$ cat config.mk
export PLATFORM = ihp-sg13g2
export DESIGN_NAME = ncc_search_ctrl
export DESIGN_NICKNAME = d
export VERILOG_FILES = /design/src/rtl/ncc_pkg.sv /design/src/rtl/ncc_search_ctrl.sv
export SDC_FILE = /design/constraint.sdc
export NUM_CORES = 1
export LEC_CHECK = 0
export ABC_CLOCK_PERIOD_IN_PS = 1220
export BUFFER_PORTS_ARGS = -buffer_cell sg13g2_buf_1
export CORE_AREA = 18 18 231 181
export CTS_BUF_LIST = sg13g2_buf_4 sg13g2_buf_8
export DETAILED_ROUTE_END_ITERATION = 8
export DIE_AREA = 0 0 249 199
export PLACE_DENSITY = 0.54
export SYNTH_ARGS = -nofsm -noshare
export SYNTH_HDL_FRONTEND = slang
export SYNTH_SLANG_ARGS = --single-unit
export TNS_END_PERCENT = 20
$ cat constraint.sdc
create_clock -name clk -period 1.22 [get_ports clk]
set_input_delay 0.244 -clock clk [delete_from_list [all_inputs] [get_ports clk]]
set_output_delay 0.244 -clock clk [all_outputs]
set_load 0.05 [all_outputs]
$ cat src/rtl/ncc_pkg.sv
// rtl/ncc_pkg.sv - shared widths and FSM state encoding for the ncc job sequencer
package ncc_pkg;
   localparam int DESC_BEATS = 64;
   localparam int PIX_W      = 9;
   localparam int DESC_W     = 4 * PIX_W;
   localparam int IDX_W      = 13;
   localparam int NCC_W      = 64;
   localparam int BEAT_W     = $clog2(DESC_BEATS);

   typedef enum logic [2:0] {
      IDLE,
      CLEAR,
      LOAD_DESC,
      WAIT_DESC,
      REQ_WIN,
      WAIT_WIN,
      CAPTURE,
      RESULT
   } state_t;
endpackage

$ cat src/rtl/ncc_search_ctrl.sv
// rtl/ncc_search_ctrl.sv - sequences descriptor load, window strobes and result capture for ncc
module ncc_search_ctrl
   import ncc_pkg::*;
(
   input  logic              clk,
   input  logic              rst,
   input  logic              start,
   input  logic              abort,
   input  logic [IDX_W-1:0]  num_windows,
   output logic              busy,
   output logic              job_err,
   input  logic              desc_valid,
   input  logic [DESC_W-1:0] desc_word,
   output logic              desc_ready,
   input  logic              win_valid,
   output logic              win_ready,
   output logic              ncc_clear,
   output logic              ncc_desc_data_ready,
   output logic [DESC_W-1:0] ncc_desc_in,
   output logic              ncc_window_data_ready,
   input  logic              ncc_done_with_desc_data,
   input  logic              ncc_done_with_window_data,
   input  logic [NCC_W-1:0]  ncc_greatest_ncc,
   input  logic [IDX_W-1:0]  ncc_greatest_win_index,
   output logic [IDX_W-1:0]  win_count,
   output logic              result_valid,
   output logic [NCC_W-1:0]  result_ncc,
   output logic [IDX_W-1:0]  result_index,
   input  logic              result_ack
);

   state_t              state, state_nxt;
   logic [BEAT_W-1:0]   beat_cnt;
   logic [IDX_W-1:0]    num_lat;
   logic                abort_hit;
   logic                job_accept;

   // Abort is not honoured in IDLE (nothing to cancel) or RESULT (result already owed to consumer).
   assign abort_hit  = abort && (state != IDLE) && (state != RESULT);
   assign job_accept = (state == IDLE) && start && (num_windows != '0);

   always_comb begin
      state_nxt             = state;
      busy                  = (state != IDLE);
      job_err               = (state == IDLE) && start && (num_windows == '0);
      desc_ready            = 1'b0;
      win_ready             = 1'b0;
      ncc_clear             = 1'b0;
      case (state)
         IDLE:      if (job_accept) state_nxt = CLEAR;
         CLEAR: begin
            ncc_clear = 1'b1;
            state_nxt = LOAD_DESC;
         end
         LOAD_DESC: begin
            desc_ready = 1'b1;
            if (desc_valid && (beat_cnt == BEAT_W'(DESC_BEATS - 1))) state_nxt = WAIT_DESC;
         end
         WAIT_DESC: if (ncc_done_with_desc_data) state_nxt = REQ_WIN;
         REQ_WIN: begin
            win_ready = 1'b1;
            if (win_valid) state_nxt = WAIT_WIN;
         end
         WAIT_WIN: begin
            if (ncc_done_with_window_data)
               state_nxt = ((win_count + IDX_W'(1)) == num_lat) ? CAPTURE : REQ_WIN;
         end
         CAPTURE:   state_nxt = RESULT;
         RESULT:    if (result_ack) state_nxt = IDLE;
         default:   state_nxt = IDLE;
      endcase
      if (abort_hit) begin
         state_nxt  = IDLE;
         desc_ready = 1'b0;
         win_ready  = 1'b0;
         ncc_clear  = 1'b0;
      end
   end

   assign ncc_desc_data_ready   = desc_valid & desc_ready;
   assign ncc_desc_in           = desc_word;
   assign ncc_window_data_ready = win_valid & win_ready;

   always_ff @(posedge clk or negedge rst) begin
      if (!rst) begin
         state        <= IDLE;
         beat_cnt     <= '0;
         num_lat      <= '0;
         win_count    <= '0;
         result_valid <= 1'b0;
         result_ncc   <= '0;
         result_index <= '0;
      end else begin
         state <= state_nxt;
         if (abort_hit) begin
            beat_cnt  <= '0;
            win_count <= '0;
         end else begin
            case (state)
               IDLE: begin
                  if (job_accept) begin
                     num_lat   <= num_windows;
                     win_count <= '0;
                  end
               end
               CLEAR:     beat_cnt <= '0;
               LOAD_DESC: if (desc_valid) beat_cnt <= beat_cnt + BEAT_W'(1);
               WAIT_WIN:  if (ncc_done_with_window_data) win_count <= win_count + IDX_W'(1);
               CAPTURE: begin
                  result_ncc   <= ncc_greatest_ncc;
                  result_index <= ncc_greatest_win_index;
                  result_valid <= 1'b1;
               end
               RESULT:    if (result_ack) result_valid <= 1'b0;
               default: ;
            endcase
         end
      end
   end

endmodule

==> reports/metrics.cfg <==
[sta]
relSlewSlack_pct = 89.3
max_freq_ghz = 0.776
fin_ws_ps = -68.9
drv_fanout = 1
rsz0062_at_grt = true
finalSetupTns_ps = -542
post-route-min-period_ps = 1290
fin_crit_sh_pct = 106
worst_slew_pin_slew_ps = 269
fin_skew_ps = 13.6
setup-violations-final = 16
slew_violations = 0
final-hold-violation-count = 0

[floorplanning]
core_mm2 = 0.0338
die_y_um = 199
start_util_pct = 29.7
fp.dieW_um = 249
tapCellCount = 0
die_area_mm2 = 0.0496
io_pins = 269
rows = 42

[logic_synthesis]
synthSimpleGateAreaFrac_pct = 11.0
syn-num-nets = 628
synth_cell_type_count = 37
syn_avg_cell_area_um2 = 20.3
synth-xor-area-share_pct = 1.88
yosys_warnings = 1
netlist_area_mm2 = 0.0100
yosysSeqAreaShare_pct = 55.3
ys_ff_latch = 113
synth_comb_area_leader = multiplexers
ys.flop_type = dfrbpq_1
synth.area.mux_share_pct = 17.0
synth_compound_area_share_pct = 7.08
synthCells = 493

[worst_setup_path]
endpoint_kind = output port
timing.critical_path.mode_cell = nor2_2
rr_startpoint = win_count[2]
critical_path_class = reg2out
critPathSlowestCell = dfrbpq_2
critPathLaunch = state[2]
critPathMaxFanout = 3
cp.buffers_inverters = 3
crit_required_ps = 980
cp_top_family = buffers and inverters
reg2reg_slack_ps = -70
startpoint_type = flop
crit_cells = 6
r2r_cells = 8
crit_path_max_incr_delay_ps = 200
path_cells = buf_1 > nor2_2 > nand3_1 > buf_2 > nor2_2 > buf_8
crit_arrival_ps = 1040
endpoint = job_err
reg2reg_to = state[1]

[power_and_ir_drop]
pwr-share-comb_pct = 29.7
p_per_area_mw_per_mm2 = 1140
switching_share_pct = 28.8
clockPowerShare_pct = 27.0
leakagePower_nw = 1330
p_sw_mw = 4.64
p_seq_share_pct = 43.3
p_total_mw = 16.1
ir_drop_mv = 14.9
p_int_mw = 11.5

[clock_tree]
numCtsBuffers = 49
clock_path_buffers = 3
clock_sinks = 113
cts_tree = built
clock-root-buffer = buf_8
cts_max_level = 5
clock_latency_ps = 300
ctsHoldBuffers = 0
clk_pin_slew_ps = 20

[outcome]
status = finished, violations left
violations = fanout limit, setup timing

[layout]
fin_cells = 859
syn_to_final_growth_pct = 41.3
n_antenna_cell = 0
post-route-cell-area_mm2 = 0.0142
nNetsFinal = 981
drive_above_1_share_pct = 20.8

[route]
routed_wl_um = 25000
vias = 4843
drtIter0Drc = 209
postRouteAntennaNets = 0
vias_per_cell = 5.64
drc = 0
wl_per_cell_um = 29.1
dr.pass1.iters = 4

[grt]
antenna_found_initial = 0
grt_first_pass_wirelength_um = 37200
track_usage_pct = 6.57
grt_pass1_vias = 5223
grt_overflow = 0
grt_start_max_net_pins = 17

[placement]
portBuffers = 196
gp_congestion = 0.528
place_hpwl_um = 19300
place_area_mm2 = 0.0123
dp_cells = 759

[job]
cap_violations = 0

[hold_path]
hold_path.class = in2reg
min_path_cells = 2

[state kept, by name (all words and copies together) (netlist names)]
| register | count |
|---|---|
| beat_cnt | 6 |
| result_ncc | 64 |
| result_index | 13 |
| result_valid | 1 |
| win_count | 13 |
| num_lat | 13 |
| state | 3 |
[cell usage in the layout (no fill, tap or decap), types with 4 or more instances in the layout]
cell	instances
a21oi_1	23
a21oi_2	8
a221oi_1	4
a22oi_1	5
and2_1	8
buf_1	289
buf_2	36
buf_4	11
buf_8	79
dfrbpq_1	100
dfrbpq_2	13
inv_1	32
mux2_1	92
nand2_1	17
nand2_2	4
nand2b_1	4
nand3_1	18
nand3b_1	5
nand4_1	5
nor2_1	13
nor2_2	7
nor2b_1	6
nor3_2	5
nor4_2	5
o21ai_1	29
or2_1	5
xnor2_1	8
xor2_1	5
[layer usage]
metal	share of wire, %	GRT usage [%]	wire, um
Metal5	0.028	0	7
Metal4	1.4	0.0888	354
Metal3	50	11.9	12500
Metal2	48	14.5	12100
[cell type report]
cell class / count / area (um^2)
Clock inverter: 15 / 81.6
Clock buffer: 49 / 1160
Inverter: 21 / 129
Timing Repair Buffer: 369 / 3430
Sequential cell: 113 / 5560
Fill cell: 2059 / 19600
Multi-Input combinational cell: 292 / 3800
[power by group through the flow]
stage	Combinational, mW	Sequential (mW)	Clock [mW]
floorplan	1.98	8.18	0
global placement	4.26	6.97	0
detailed placement	4.29	7.01	0
CTS	4.45	6.99	4.44
global route	5.10	7.07	4.66
finish	4.79	6.98	4.36
[cells in the mapped netlist, types with 4 or more instances]
| cell | number | area share, % |
|---|---|---|
| buf_1 | 46 | 3.3 |
| mux2_1 | 92 | 17 |
| xor2_1 | 5 | 0.72 |
| nor2b_1 | 7 | 0.63 |
| buf_4 | 6 | 0.87 |
| xnor2_1 | 8 | 1.2 |
| and2_1 | 8 | 0.72 |
| nand2_1 | 21 | 1.5 |
| a21oi_2 | 5 | 0.72 |
| dfrbpq_1 | 113 | 55 |
| nand3b_1 | 5 | 0.63 |
| nor2_1 | 17 | 1.2 |
| a22oi_1 | 5 | 0.54 |
| a21oi_1 | 26 | 2.4 |
| nor3_1 | 6 | 0.54 |
| nand3_1 | 18 | 1.6 |
| inv_1 | 20 | 1.1 |
| o21ai_1 | 29 | 2.6 |
| buf_2 | 11 | 1.0 |
| a221oi_1 | 4 | 0.58 |
| or2_1 | 5 | 0.45 |
| nand2b_1 | 5 | 0.45 |
| nand4_1 | 5 | 0.54 |
[kinds of logic after synthesis]
logic type / after synthesis
compound gates: 71
xor+xnor: 13
buf+inv: 88
flops: 113
mux: 93
simple gates: 115
[metrics by stage]
step / utilization, % / hold WS [ps] / worst slack (ps)
finish: 41.9 / 130 / -68.9
global route: 41.9 / 61.9 / -173
CTS: 40.9 / 109 / -72.3
detailed placement: 36.3 / 296 / -287
global placement: 36.3 / 287 / -237
floorplan: - / 272 / -103
[worst min path at each step]
stage / to / start
after global placement: beat_cnt[5] / beat_cnt[5]
final: result_ncc[41] / ncc_greatest_ncc[41]
after detailed placement: result_valid / result_valid
after CTS: result_ncc[33] / ncc_greatest_ncc[33]
after floorplan: beat_cnt[5] / beat_cnt[5]
after global routing: result_ncc[39] / ncc_greatest_ncc[39]
[repair_timing]
| action | in CTS | in global routing |
|---|---|---|
| setup buffers | 24 | 21 |
| gates resized for setup | 29 | 43 |
| endpoints found under the setup margin | 26 | 82 |
| pin swaps | 13 | 25 |
(Power assumes the default switching activity.)
